File: config.mk
export PLATFORM = ihp-sg13g2
export DESIGN_NAME = rf_access_arbiter
export DESIGN_NICKNAME = d
export VERILOG_FILES = /design/src/rtl/rf_arb_pkg.sv /design/src/rtl/rr_arb2.sv /design/src/rtl/rf_access_arbiter.sv
export SDC_FILE = /design/constraint.sdc
export NUM_CORES = 1
export LEC_CHECK = 0
export BUFFER_PORTS_ARGS = -buffer_cell sg13g2_buf_2
export CAP_MARGIN = 5
export CORE_MARGIN = 20
export CORE_UTILIZATION = 46
export CTS_CLUSTER_SIZE = 4
export DETAILED_ROUTE_END_ITERATION = 6
export PLACE_DENSITY = 0.77
export SLEW_MARGIN = 20
export SYNTH_ARGS = -nofsm -noshare
export SYNTH_HDL_FRONTEND = slang
export SYNTH_SLANG_ARGS = --single-unit
export TNS_END_PERCENT = 20
File: constraint.sdc
create_clock -name CLK -period 1.1 [get_ports CLK]
set_clock_uncertainty 0.1 [all_clocks]
set_input_delay 0.055 -clock CLK [delete_from_list [all_inputs] [get_ports CLK]]
set_output_delay 0.055 -clock CLK [all_outputs]
set_load 0.005 [all_outputs]
File: src/rtl/rf_arb_pkg.sv
// Shared types and constants for the register-file access arbiter.
package rf_arb_pkg;

  typedef enum logic [1:0] {
    IDLE    = 2'd0,
    ISSUE   = 2'd1,
    RD_WAIT = 2'd2
  } state_e;

  typedef enum logic {
    M0 = 1'b0,
    M1 = 1'b1
  } mid_e;

  // Read-data fill on timeout; callers take the low DW bits.
  localparam int unsigned FILL_W = 256;
  localparam logic [FILL_W-1:0] RD_TO_FILL = '1;

endpackage

File: src/rtl/rr_arb2.sv
// Two-input grant logic: round-robin on last-acknowledged master, or fixed
// M0 priority when RF_ARB_FIXED_PRIO_EN is defined.
module rr_arb2
  import rf_arb_pkg::*;
(
`ifndef RF_ARB_FIXED_PRIO_EN
  input  logic CLK,
  input  logic RST,
  input  logic upd,
  input  mid_e upd_id,
`endif
  input  logic req0,
  input  logic req1,
  output logic gnt_vld_c,
  output mid_e gnt_id_c
);

  assign gnt_vld_c = req0 | req1;

`ifdef RF_ARB_FIXED_PRIO_EN
  assign gnt_id_c = req0 ? M0 : M1;
`else
  mid_e last;

  // Pointer holds the master acknowledged most recently; the other wins ties.
  always_ff @(posedge CLK or negedge RST) begin
    if (!RST) begin
      last <= M0;
    end else if (upd) begin
      last <= upd_id;
    end
  end

  always_comb begin
    gnt_id_c = M0;
    if (req0 && req1) begin
      gnt_id_c = (last == M0) ? M1 : M0;
    end else if (req1) begin
      gnt_id_c = M1;
    end
  end
`endif

endmodule

File: src/rtl/rf_access_arbiter.sv
// Arbitrates two masters onto the single-port register file, one complete
// transaction at a time. Define RF_ARB_FIXED_PRIO_EN for fixed M0 priority.
module rf_access_arbiter
  import rf_arb_pkg::*;
#(
  parameter int unsigned DW         = 8,
  parameter int unsigned AW         = 4,
  parameter int unsigned RD_TIMEOUT = 15
) (
  input  logic          CLK,
  input  logic          RST,
  input  logic          M0_REQ,
  input  logic          M0_WE,
  input  logic [AW-1:0] M0_ADDR,
  input  logic [DW-1:0] M0_WDATA,
  output logic          M0_ACK,
  output logic [DW-1:0] M0_RDATA,
  output logic          M0_RVLD,
  input  logic          M1_REQ,
  input  logic          M1_WE,
  input  logic [AW-1:0] M1_ADDR,
  input  logic [DW-1:0] M1_WDATA,
  output logic          M1_ACK,
  output logic [DW-1:0] M1_RDATA,
  output logic          M1_RVLD,
  output logic [AW-1:0] Address,
  output logic          WrEn,
  output logic          RdEn,
  output logic [DW-1:0] WrData,
  input  logic [DW-1:0] RdData,
  input  logic          RdData_Valid,
  output logic          RD_TO_ERR,
  output logic          ARB_BUSY
);

  localparam int unsigned CW = 8;
  localparam logic [1:0] S_IDLE    = IDLE;
  localparam logic [1:0] S_ISSUE   = ISSUE;
  localparam logic [1:0] S_RD_WAIT = RD_WAIT;
  localparam logic [CW-1:0] TO_LAST = CW'(RD_TIMEOUT - 1);
  localparam logic [DW-1:0] TO_FILL = RD_TO_FILL[DW-1:0];

  logic [1:0]    state, state_nxt;
  mid_e          win, win_nxt;
  logic          we, we_nxt;
  logic [CW-1:0] cnt, cnt_nxt;
  logic [AW-1:0] addr_nxt;
  logic [DW-1:0] wdata_nxt, rdata0_nxt, rdata1_nxt;
  logic          wr_en_nxt, rd_en_nxt, to_err_nxt;
  logic          ack0_nxt, ack1_nxt, rvld0_nxt, rvld1_nxt;
  logic          gnt_vld_c;
  mid_e          gnt_id_c;

`ifndef RF_ARB_FIXED_PRIO_EN
  logic upd_c;
  mid_e upd_id_c;

  assign upd_c    = ack0_nxt | ack1_nxt;
  assign upd_id_c = ack1_nxt ? M1 : M0;
`endif

  rr_arb2 u_arb (
`ifndef RF_ARB_FIXED_PRIO_EN
    .CLK       (CLK),
    .RST       (RST),
    .upd       (upd_c),
    .upd_id    (upd_id_c),
`endif
    .req0      (M0_REQ),
    .req1      (M1_REQ),
    .gnt_vld_c (gnt_vld_c),
    .gnt_id_c  (gnt_id_c)
  );

  // Next-state and next-output logic; a pending ACK in IDLE is the read
  // completion phase and blocks a new grant for that cycle.
  always_comb begin
    state_nxt  = state;
    win_nxt    = win;
    we_nxt     = we;
    cnt_nxt    = cnt;
    addr_nxt   = Address;
    wdata_nxt  = WrData;
    rdata0_nxt = M0_RDATA;
    rdata1_nxt = M1_RDATA;
    wr_en_nxt  = 1'b0;
    rd_en_nxt  = 1'b0;
    to_err_nxt = 1'b0;
    ack0_nxt   = 1'b0;
    ack1_nxt   = 1'b0;
    rvld0_nxt  = 1'b0;
    rvld1_nxt  = 1'b0;

    case (state)
      S_IDLE: begin
        if (gnt_vld_c && !(M0_ACK || M1_ACK)) begin
          win_nxt   = gnt_id_c;
          we_nxt    = (gnt_id_c == M1) ? M1_WE : M0_WE;
          addr_nxt  = (gnt_id_c == M1) ? M1_ADDR : M0_ADDR;
          wdata_nxt = (gnt_id_c == M1) ? M1_WDATA : M0_WDATA;
          state_nxt = S_ISSUE;
          wr_en_nxt = we_nxt;
          rd_en_nxt = !we_nxt;
          ack0_nxt  = we_nxt && (gnt_id_c == M0);
          ack1_nxt  = we_nxt && (gnt_id_c == M1);
        end
      end
      S_ISSUE: begin
        cnt_nxt = '0;
        if (we) begin
          state_nxt = S_IDLE;
        end else begin
          state_nxt = S_RD_WAIT;
          rd_en_nxt = 1'b1;
        end
      end
      S_RD_WAIT: begin
        if (RdData_Valid) begin
          state_nxt = S_IDLE;
          ack0_nxt  = (win == M0);
          ack1_nxt  = (win == M1);
          rvld0_nxt = (win == M0);
          rvld1_nxt = (win == M1);
          if (win == M1) rdata1_nxt = RdData;
          else           rdata0_nxt = RdData;
        end else if (cnt == TO_LAST) begin
          state_nxt  = S_IDLE;
          cnt_nxt    = '0;
          ack0_nxt   = (win == M0);
          ack1_nxt   = (win == M1);
          to_err_nxt = 1'b1;
          if (win == M1) rdata1_nxt = TO_FILL;
          else           rdata0_nxt = TO_FILL;
        end else begin
          cnt_nxt   = cnt + CW'(1);
          rd_en_nxt = 1'b1;
        end
      end
      default: state_nxt = S_IDLE;
    endcase
  end

  always_ff @(posedge CLK or negedge RST) begin
    if (!RST) begin
      state     <= S_IDLE;
      win       <= M0;
      we        <= 1'b0;
      cnt       <= '0;
      Address   <= '0;
      WrData    <= '0;
      WrEn      <= 1'b0;
      RdEn      <= 1'b0;
      M0_ACK    <= 1'b0;
      M1_ACK    <= 1'b0;
      M0_RVLD   <= 1'b0;
      M1_RVLD   <= 1'b0;
      M0_RDATA  <= '0;
      M1_RDATA  <= '0;
      RD_TO_ERR <= 1'b0;
      ARB_BUSY  <= 1'b0;
    end else begin
      state     <= state_nxt;
      win       <= win_nxt;
      we        <= we_nxt;
      cnt       <= cnt_nxt;
      Address   <= addr_nxt;
      WrData    <= wdata_nxt;
      WrEn      <= wr_en_nxt;
      RdEn      <= rd_en_nxt;
      M0_ACK    <= ack0_nxt;
      M1_ACK    <= ack1_nxt;
      M0_RVLD   <= rvld0_nxt;
      M1_RVLD   <= rvld1_nxt;
      M0_RDATA  <= rdata0_nxt;
      M1_RDATA  <= rdata1_nxt;
      RD_TO_ERR <= to_err_nxt;
      ARB_BUSY  <= (state_nxt != S_IDLE);
    end
  end

endmodule

==> results of run 1 <==
worst max path at each step:
| stage | from | endpoint | slack (ns) | cells past startpoint |
|---|---|---|---|---|
| final | cnt[4]$_DFFE_PN0P_ | M0_RDATA[0]$_DFFE_PN0P_ | -0.10 | 6 |
| after global routing | cnt[4]$_DFFE_PN0P_ | M0_RDATA[0]$_DFFE_PN0P_ | -0.17 | 6 |
| after CTS | cnt[4]$_DFFE_PN0P_ | M0_RDATA[6]$_DFFE_PN0P_ | -0.07 | 6 |
| after detailed placement | cnt[4]$_DFFE_PN0P_ | M0_RDATA[6]$_DFFE_PN0P_ | -0.06 | 6 |
| after global placement | cnt[4]$_DFFE_PN0P_ | M1_RDATA[0]$_DFFE_PN0P_ | 0.0008 | 6 |
| after floorplan | state[0]$_DFF_PN0_ | Address[3]$_DFFE_PN0P_ | 0.01 | 6 |
area by class of cell:
class	count	area [um^2]	area share, %
inverter	22	125	2.24
clock inverter	7	38.1	0.681
clock buffer	9	131	2.34
timing repair buffer	139	1500	26.8
sequential	49	2400	42.9
multi-input combinational	113	1400	25.0
report_power, final:
| group | switching, mW | total (mW) | internal (mW) |
|---|---|---|---|
| combinational | 0.722 | 1.77 | 1.05 |
| clock | 0.405 | 0.726 | 0.321 |
| sequential | 0.226 | 3.57 | 3.35 |
sequential cells by signal, summed over array words and instances, names as in the netlist:
signal,cells
state,2
cnt,8
ARB_BUSY,1
M0_RDATA,8
we,1
win,1
RdEn,1
WrData,8
M0_ACK,1
M0_RVLD,1
M1_ACK,1
Address,4
RD_TO_ERR,1
u_arb.last,1
WrEn,1
M1_RVLD,1
M1_RDATA,8
per-layer routing:
layer,up-vias,global-route usage (%),part of all wire (%)
Metal1,994,-,-
Metal2,865,18.5,56
Metal3,30,10.2,42
Metal4,0,0,2.2
Metal5,-,0,0
repair_timing:
action	CTS	global route
pin swaps	0	9
endpoints found under the setup margin	19	38
cloned	0	0
resized for setup	2	3
setup buffers	1	0
hold endpoints to repair	33	1
hold buffers	28	1
critical path, delay by kind of cell, from the launching register on:
kind	cells	cell delay (ns)
buffers and inverters	1	0.09
flip-flops	1	0.19
AND/OR/NAND/NOR	3	0.50
AO/OA/AOI/OAI	2	0.19
cells in the mapped netlist, drive strengths merged:
| cell | instances |
|---|---|
| nand4 | 3 |
| nand3 | 7 |
| xor2 | 1 |
| dfrbpq | 49 |
| nand2b | 3 |
| mux2 | 26 |
| a221oi | 1 |
| and3 | 1 |
| buf | 7 |
| xnor2 | 1 |
| nand3b | 2 |
| a21oi | 14 |
| inv | 22 |
| and2 | 2 |
| nor3 | 2 |
| and4 | 1 |
| a22oi | 9 |
| nor4 | 3 |
| nor2 | 6 |
| nand2 | 6 |
| a21o | 9 |
| nor2b | 4 |
| o21ai | 10 |
| or2 | 2 |
cell families after synthesis:
logic type                synth area share, %
xor gates and xnor gates                0.727
buffers and inverters                    5.46
AOI/OAI and AO/OA                        11.5
DFF                                      60.1
and+or+nand+nor                          10.3
muxes                                    11.8
through the flow:
stage,area (um^2),instances,util (%)
after detailed placement,4920,293,61.0
after global routing,5590,339,69.5
after global placement,4920,293,61.0
after CTS,5560,338,69.0
after floorplan,3990,191,-
final,5590,339,69.5
==> results.cfg, run 1 <==
[timing]
finalSetupViolCount = 19
fin_crit_sh_pct = 109
setup_slack_ns = -0.100
hold_viol = 0
worstMarginPinSlew_ns = 0.264
drv_fanout = 0
finalMaxSlewViolations = 0
rsz0062_at_grt = true
period_needed_ns = 1.20
slew-limit-headroom_pct = 89.5
tns_ns = -0.925
max_freq_mhz = 833
hold_ws_ns = 0.00816

[synth]
seq_area_frac_synth_pct = 60.1
synth_top_cell_by_area = dfrbpq_1
ys_ff_latch = 49
synth_nets = 230
synth_cell_types = 31
synthesis.area_um2 = 3990
netlist_instances = 191
syn_area_per_cell_um2 = 20.9
ys_warn_count = 1
netlist.area_leader.share_pct = 60.1
synth_area_leaders = dfrbpq_1, mux2_1, a21o_1, inv_1, a21oi_1

[layout]
antenna_cells = 0
synthToLayoutAreaGrowth_pct = 40.1
final_common_cell = buf_2
fill_cells = 347
final_layout_size_suffix_gt1_share_pct = 32.2
most-common-layout-cells = buf_2, dfrbpq_1, dlygate4sd3_1
nets = 373

[worst_hold_path]
min_delay_path_depth = 3
min_to = WrData[3]$_DFFE_PN0P_
min_from = M0_WDATA[3]
hp-class = primary input to register

[floorplan]
fp.coreArea_um2 = 8050
start_util_pct = 49.6
dieHeight_um = 133
rows = 23
die_area_um2 = 17700
die_w_um = 133
ios = 75
n_tap_cell = 0

[clock_network]
cts_root_buf = buf_4
cts.sinks = 49
cts_tree = done
htreeDepth = 3
clock_latency_ns = 0.23
clk_pin_slew_ns = 0.05
clk_path_buf_depth = 2
cts_inserted_buffers = 9

[critical_path]
path_max_fanout = 8
cpMaxStageDelayCell = dfrbpq_1
r2r_end = M0_RDATA[0]$_DFFE_PN0P_
critPathArrivalTime_ns = 1.20
cp.required_ns = 1.10
rrSetupSlack_ns = -0.10
start_kind = register
worstSetupPathType = register to register
cpPeakStageDelay_ns = 0.19
r2r_cells = 6
crit_chain = nor4_2 -> and4_1 -> o21ai_1 -> or2_1 -> buf_8 -> a22oi_1
rr_startpoint = cnt[4]$_DFFE_PN0P_
endpoint_kind = register

[detailed_routing]
post_drt_via_cell_ratio = 5.57
ant_nets = 0
wl_metal4_um = 199
drt_iter0_markers = 81
wl_per_cell_um = 26.3
wirelength_um = 8910
vias = 1889
wl_metal2_um = 4980
dr.pass1.iters = 4
wl_metal3_um = 3730
drcViolationCount = 0

[global_route]
grtUsageTotal_pct = 6.90
grt_pass1_vias = 2016
grt_start_max_net_pins = 9
grt_pass1_wl_um = 13500
antenna_found_initial = 0
grt-ovfl-total = 0

[placement]
place.gp.congestion = 0.558
portBuffers = 74
hpwl_um = 6230
pre_cts_ws_ns = -0.0567

[power_and_ir_drop]
powerDensity_nw_per_um2 = 1090
p_leak_nw = 202
max-vdd-ir-drop_uv = 6600
power.total_mw = 6.07

[job]
cap_violations = 0

[status]
violations = setup timing
status = finished with violations
Note: power is estimated with default switching activity, not from simulation.
==> run 2, diff against run 1 <==
--- a/config.mk
+++ b/config.mk
@@ -12,6 +12,7 @@
 export CTS_CLUSTER_SIZE = 4
 export DETAILED_ROUTE_END_ITERATION = 6
 export PLACE_DENSITY = 0.77
+export RECOVER_POWER = 25
 export SLEW_MARGIN = 20
 export SYNTH_ARGS = -nofsm -noshare
 export SYNTH_HDL_FRONTEND = slang
==> results.cfg, run 2 (same netlist as run 1, synthesis figures left out) <==
[placement]
dpl.cell_count = 293
portBuffers = 74
hpwl_um = 6230
place.gp.congestion = 0.558
pre_cts_ws_ns = -0.0567

[floorplan]
ios = 75
n_tap_cell = 0
fp.coreArea_um2 = 8050
dieHeight_um = 133
die_area_um2 = 17700
die_w_um = 133
rows = 23
start_util_pct = 49.6

[status]
violations = setup timing
status = finished with violations

[detailed_routing]
vias = 1891
wirelength_um = 8870
ant_nets = 0
dr.pass1.iters = 4
drcViolationCount = 0
wl_per_cell_um = 26.2
drt_iter0_markers = 71
post_drt_via_cell_ratio = 5.58

[clock_network]
clk_path_buf_depth = 2
clock_latency_ns = 0.24
htreeDepth = 3
cts_tree = done
clk_pin_slew_ns = 0.05
cts_inserted_buffers = 9
cts.sinks = 49
cts_root_buf = buf_4

[timing]
drv_fanout = 0
tns_ns = -0.957
max_freq_mhz = 832
finalSetupViolCount = 19
hold_viol = 0
period_needed_ns = 1.20
slew-limit-headroom_pct = 89.8
fin_crit_sh_pct = 109
finalMaxSlewViolations = 0
rsz0062_at_grt = true
setup_slack_ns = -0.102
worstMarginPinSlew_ns = 0.257

[layout]
nets = 373
final_common_cell = buf_2
most-common-layout-cells = buf_2, dfrbpq_1, buf_1
final_layout_size_suffix_gt1_share_pct = 26.8
post-route-util_pct = 68.9
synthToLayoutAreaGrowth_pct = 39.0
antenna_cells = 0
fill_cells = 357
regArea_um2 = 2400
final_cells = 339
multi_input_area_um2 = 1400

[critical_path]
path_max_fanout = 8
start_kind = register
cp.required_ns = 1.10
critPathArrivalTime_ns = 1.20
worstSetupPathType = register to register
endpoint_kind = register

[power_and_ir_drop]
power.total_mw = 6.02
max-vdd-ir-drop_uv = 5490
powerDensity_nw_per_um2 = 1090
p_leak_nw = 202

[worst_hold_path]
hp-class = primary input to register

[global_route]
antenna_found_initial = 0
grtUsageTotal_pct = 6.90
grt_pass1_vias = 2016
grt_start_max_net_pins = 9
grt_pass1_wl_um = 13500
grt-ovfl-total = 0

[job]
cap_violations = 0
## run 2: cell types whose count changed in the layout (fill, tap and decap cells not counted)
cell,delta
buf_1,+18
buf_2,-17
buf_8,-1
## run 2: final cells by class
| cell class | instances | area share (%) |
|---|---|---|
| Sequential cell | 49 | 43.3 |
| Multi-Input combinational cell | 113 | 25.3 |
| Clock inverter | 7 | 0.687 |
| Timing Repair Buffer | 139 | 26.2 |
| Inverter | 22 | 2.26 |
| Clock buffer | 9 | 2.36 |
## run 2: path summary, 6_finish.rpt
check | start | to | slack (ns) | depth (start not counted)
setup / recovery | cnt[4]$_DFFE_PN0P_ | M0_RDATA[0]$_DFFE_PN0P_ | -0.10 | 6
hold / removal | M0_WDATA[3] | WrData[3]$_DFFE_PN0P_ | 0.008 | 3
setup reg to reg | cnt[4]$_DFFE_PN0P_ | M0_RDATA[0]$_DFFE_PN0P_ | -0.10 | 6
hold reg to reg | M0_RDATA[1]$_DFFE_PN0P_ | M0_RDATA[1]$_DFFE_PN0P_ | 0.20 | 2
max in group asynchronous | RST | cnt[3]$_DFFE_PN0P_ | 0.12 | 4
min in group asynchronous | RST | WrData[4]$_DFFE_PN0P_ | 0.38 | 2
## run 2: critical path, cell delays in order, from the launching register on
cell      delay [ns]
dfrbpq_1        0.19
nor4_2          0.16
and4_1          0.19
o21ai_1         0.09
or2_1           0.15
buf_8           0.09
a22oi_1         0.10
## run 2: routing by layer
metal	vias to the layer above	routed length [um]	GRT usage, %
Metal5	-	0	0
Metal4	0	220	0
Metal3	36	3710	10.2
Metal2	861	4940	18.5
Metal1	994	-	-
## run 2: timing repair
item	4_1_cts	5_1_grt
resized for setup	2	3
setup buffers	1	0
hold buffers	28	1
setup endpoints to repair	19	38
pin swaps	0	9
hold endpoints to repair	33	1
## run 2: through the flow
| step | hold WS (ns) | area, um^2 |
|---|---|---|
| floorplan | 0.0520 | 3990 |
| global placement | 0.136 | 4920 |
| detailed placement | 0.141 | 4920 |
| CTS | 0.000196 | 5560 |
| global route | 0.00143 | 5550 |
| finish | 0.00796 | 5550 |
## run 2: report_power, final
group / switching, mW / internal, mW
Sequential: 0.223 / 3.35
Clock: 0.405 / 0.321
Combinational: 0.718 / 1.01
==> run 3, diff against run 2 <==
--- a/config.mk
+++ b/config.mk
@@ -13,6 +13,7 @@
 export DETAILED_ROUTE_END_ITERATION = 6
 export PLACE_DENSITY = 0.77
 export RECOVER_POWER = 25
+export REMOVE_ABC_BUFFERS = 1
 export SLEW_MARGIN = 20
 export SYNTH_ARGS = -nofsm -noshare
 export SYNTH_HDL_FRONTEND = slang
==> results.cfg, run 3 (same netlist as run 1, synthesis figures left out) <==
[timing]
hold_viol = 0
slew-limit-headroom_pct = 89.4
rsz0062_at_grt = true
worstMarginPinSlew_ns = 0.265
drv_fanout = 0
setup_slack_ns = -0.121
finalMaxSlewViolations = 0
tns_ns = -1.13
max_freq_mhz = 819
finalSetupViolCount = 20
period_needed_ns = 1.22
fin_crit_sh_pct = 111

[placement]
portBuffers = 74
hpwl_um = 6440
dpl.cell_count = 300
place.gp.congestion = 0.565

[detailed_routing]
wirelength_um = 8520
ant_nets = 0
post_drt_via_cell_ratio = 5.71
drt_iter0_markers = 89
vias = 1884
drcViolationCount = 0
wl_per_cell_um = 25.8
dr.pass1.iters = 4

[critical_path]
cp.required_ns = 1.09
critPathArrivalTime_ns = 1.21
crit_chain = nor4_2 -> and4_1 -> o21ai_1 -> or2_1 -> buf_4 -> a22oi_1
endpoint_kind = register
start_kind = register
worstPathBufferInverterCount = 1
rrSetupSlack_ns = -0.12
path_max_fanout = 8
cpPeakStageDelay_ns = 0.20
worstSetupPathType = register to register
cpMaxStageDelayCell = dfrbpq_2
critPathTopFamily = simple AND/OR/NAND/NOR gates

[global_route]
grt_pass1_vias = 2031
grt_start_max_net_pins = 9
grt-ovfl-total = 0
grtUsageTotal_pct = 6.75
antenna_found_initial = 0
grt_pass1_wl_um = 13200

[clock_network]
clock_latency_ns = 0.22
clk_path_buf_depth = 2
htreeDepth = 3
cts.sinks = 49
cts_tree = done
cts_inserted_buffers = 9
cts_root_buf = buf_4
clk_pin_slew_ns = 0.05

[floorplan]
die_area_um2 = 17700
start_util_pct = 49.6
n_tap_cell = 0
fp.coreArea_um2 = 8050
rows = 23
dieHeight_um = 133
ios = 75
die_w_um = 133

[status]
status = finished with violations
violations = setup timing

[layout]
synthToLayoutAreaGrowth_pct = 35.3
final_common_cell = buf_2
most-common-layout-cells = buf_2, dfrbpq_1, buf_1
nets = 364
post-route-util_pct = 67.1
final_layout_size_suffix_gt1_share_pct = 33.9
final_cells = 330
antenna_cells = 0

[power_and_ir_drop]
max-vdd-ir-drop_uv = 7410
powerDensity_nw_per_um2 = 1130
p_leak_nw = 205

[worst_hold_path]
hp-class = primary input to register

[job]
cap_violations = 0
==> run 3: cell types whose count changed in the layout (fill, tap and decap cells not counted), sizes merged <==
cell         change
buf              +8
dlygate4sd3     -17
==> run 3: final cells by class <==
cell class,count,area (um^2)
fill,391,2650
multi-input combinational,113,1420
sequential,49,2410
clock buffer,9,131
clock inverter,7,38.1
inverter,22,125
timing repair buffer,130,1280
==> run 3: what timing repair did <==
action | CTS | global route
endpoints found under the setup margin | 18 | 42
gates resized for setup | 6 | 8
endpoints found under the hold margin | 19 | 1
gates cloned | 0 | 0
pin swaps | 5 | 10
setup buffers | 1 | 1
hold buffers | 11 | 1
==> run 3: path summary, 6_finish.rpt <==
kind                                    startpoint                 endpoint  cells after the start
setup / recovery                cnt[4]$_DFFE_PN0P_  M0_RDATA[4]$_DFFE_PN0P_                      6
max in group asynchronous                      RST    WrData[3]$_DFFE_PN0P_                      3
min in group asynchronous                      RST  M1_RDATA[4]$_DFFE_PN0P_                      2
hold reg to reg            M0_RDATA[0]$_DFFE_PN0P_  M0_RDATA[0]$_DFFE_PN0P_                      2
setup reg to reg                cnt[4]$_DFFE_PN0P_  M0_RDATA[4]$_DFFE_PN0P_                      6
hold / removal                         M1_WDATA[5]    WrData[5]$_DFFE_PN0P_                      3
==> run 3: power by group <==
group,switching [mW],internal (mW),total (mW)
Clock,0.397,0.321,0.718
Sequential,0.224,3.35,3.58
Combinational,0.744,1.07,1.81
==> run 3: worst register-to-register path: stages (launching register included) <==
cell      delay, ns
dfrbpq_2       0.20
nor4_2         0.16
and4_1         0.19
o21ai_1        0.09
or2_1          0.14
buf_4          0.10
a22oi_1        0.11
==> run 3: per-stage QoR <==
stage | worst slack [ns] | power, mW | hold slack (ns) | instance area (um^2)
2_1_floorplan | -0.158 | 4.40 | 0.0455 | 3900
3_3_place_gp | -0.0290 | 5.32 | 0.138 | 4970
3_5_place_dp | -0.0766 | 5.37 | 0.139 | 4970
4_1_cts | -0.0903 | 6.10 | 0.00173 | 5350
5_1_grt | -0.177 | 6.40 | 0.000258 | 5400
6_report | -0.121 | 6.11 | 0.00954 | 5400
==> run 3: metal layers <==
layer	wire length, um	global-route usage, %	up-vias
Metal1	-	-	978
Metal2	4920	17.8	871
Metal3	3470	10.2	35
Metal4	125	0	0
Metal5	0	0	-
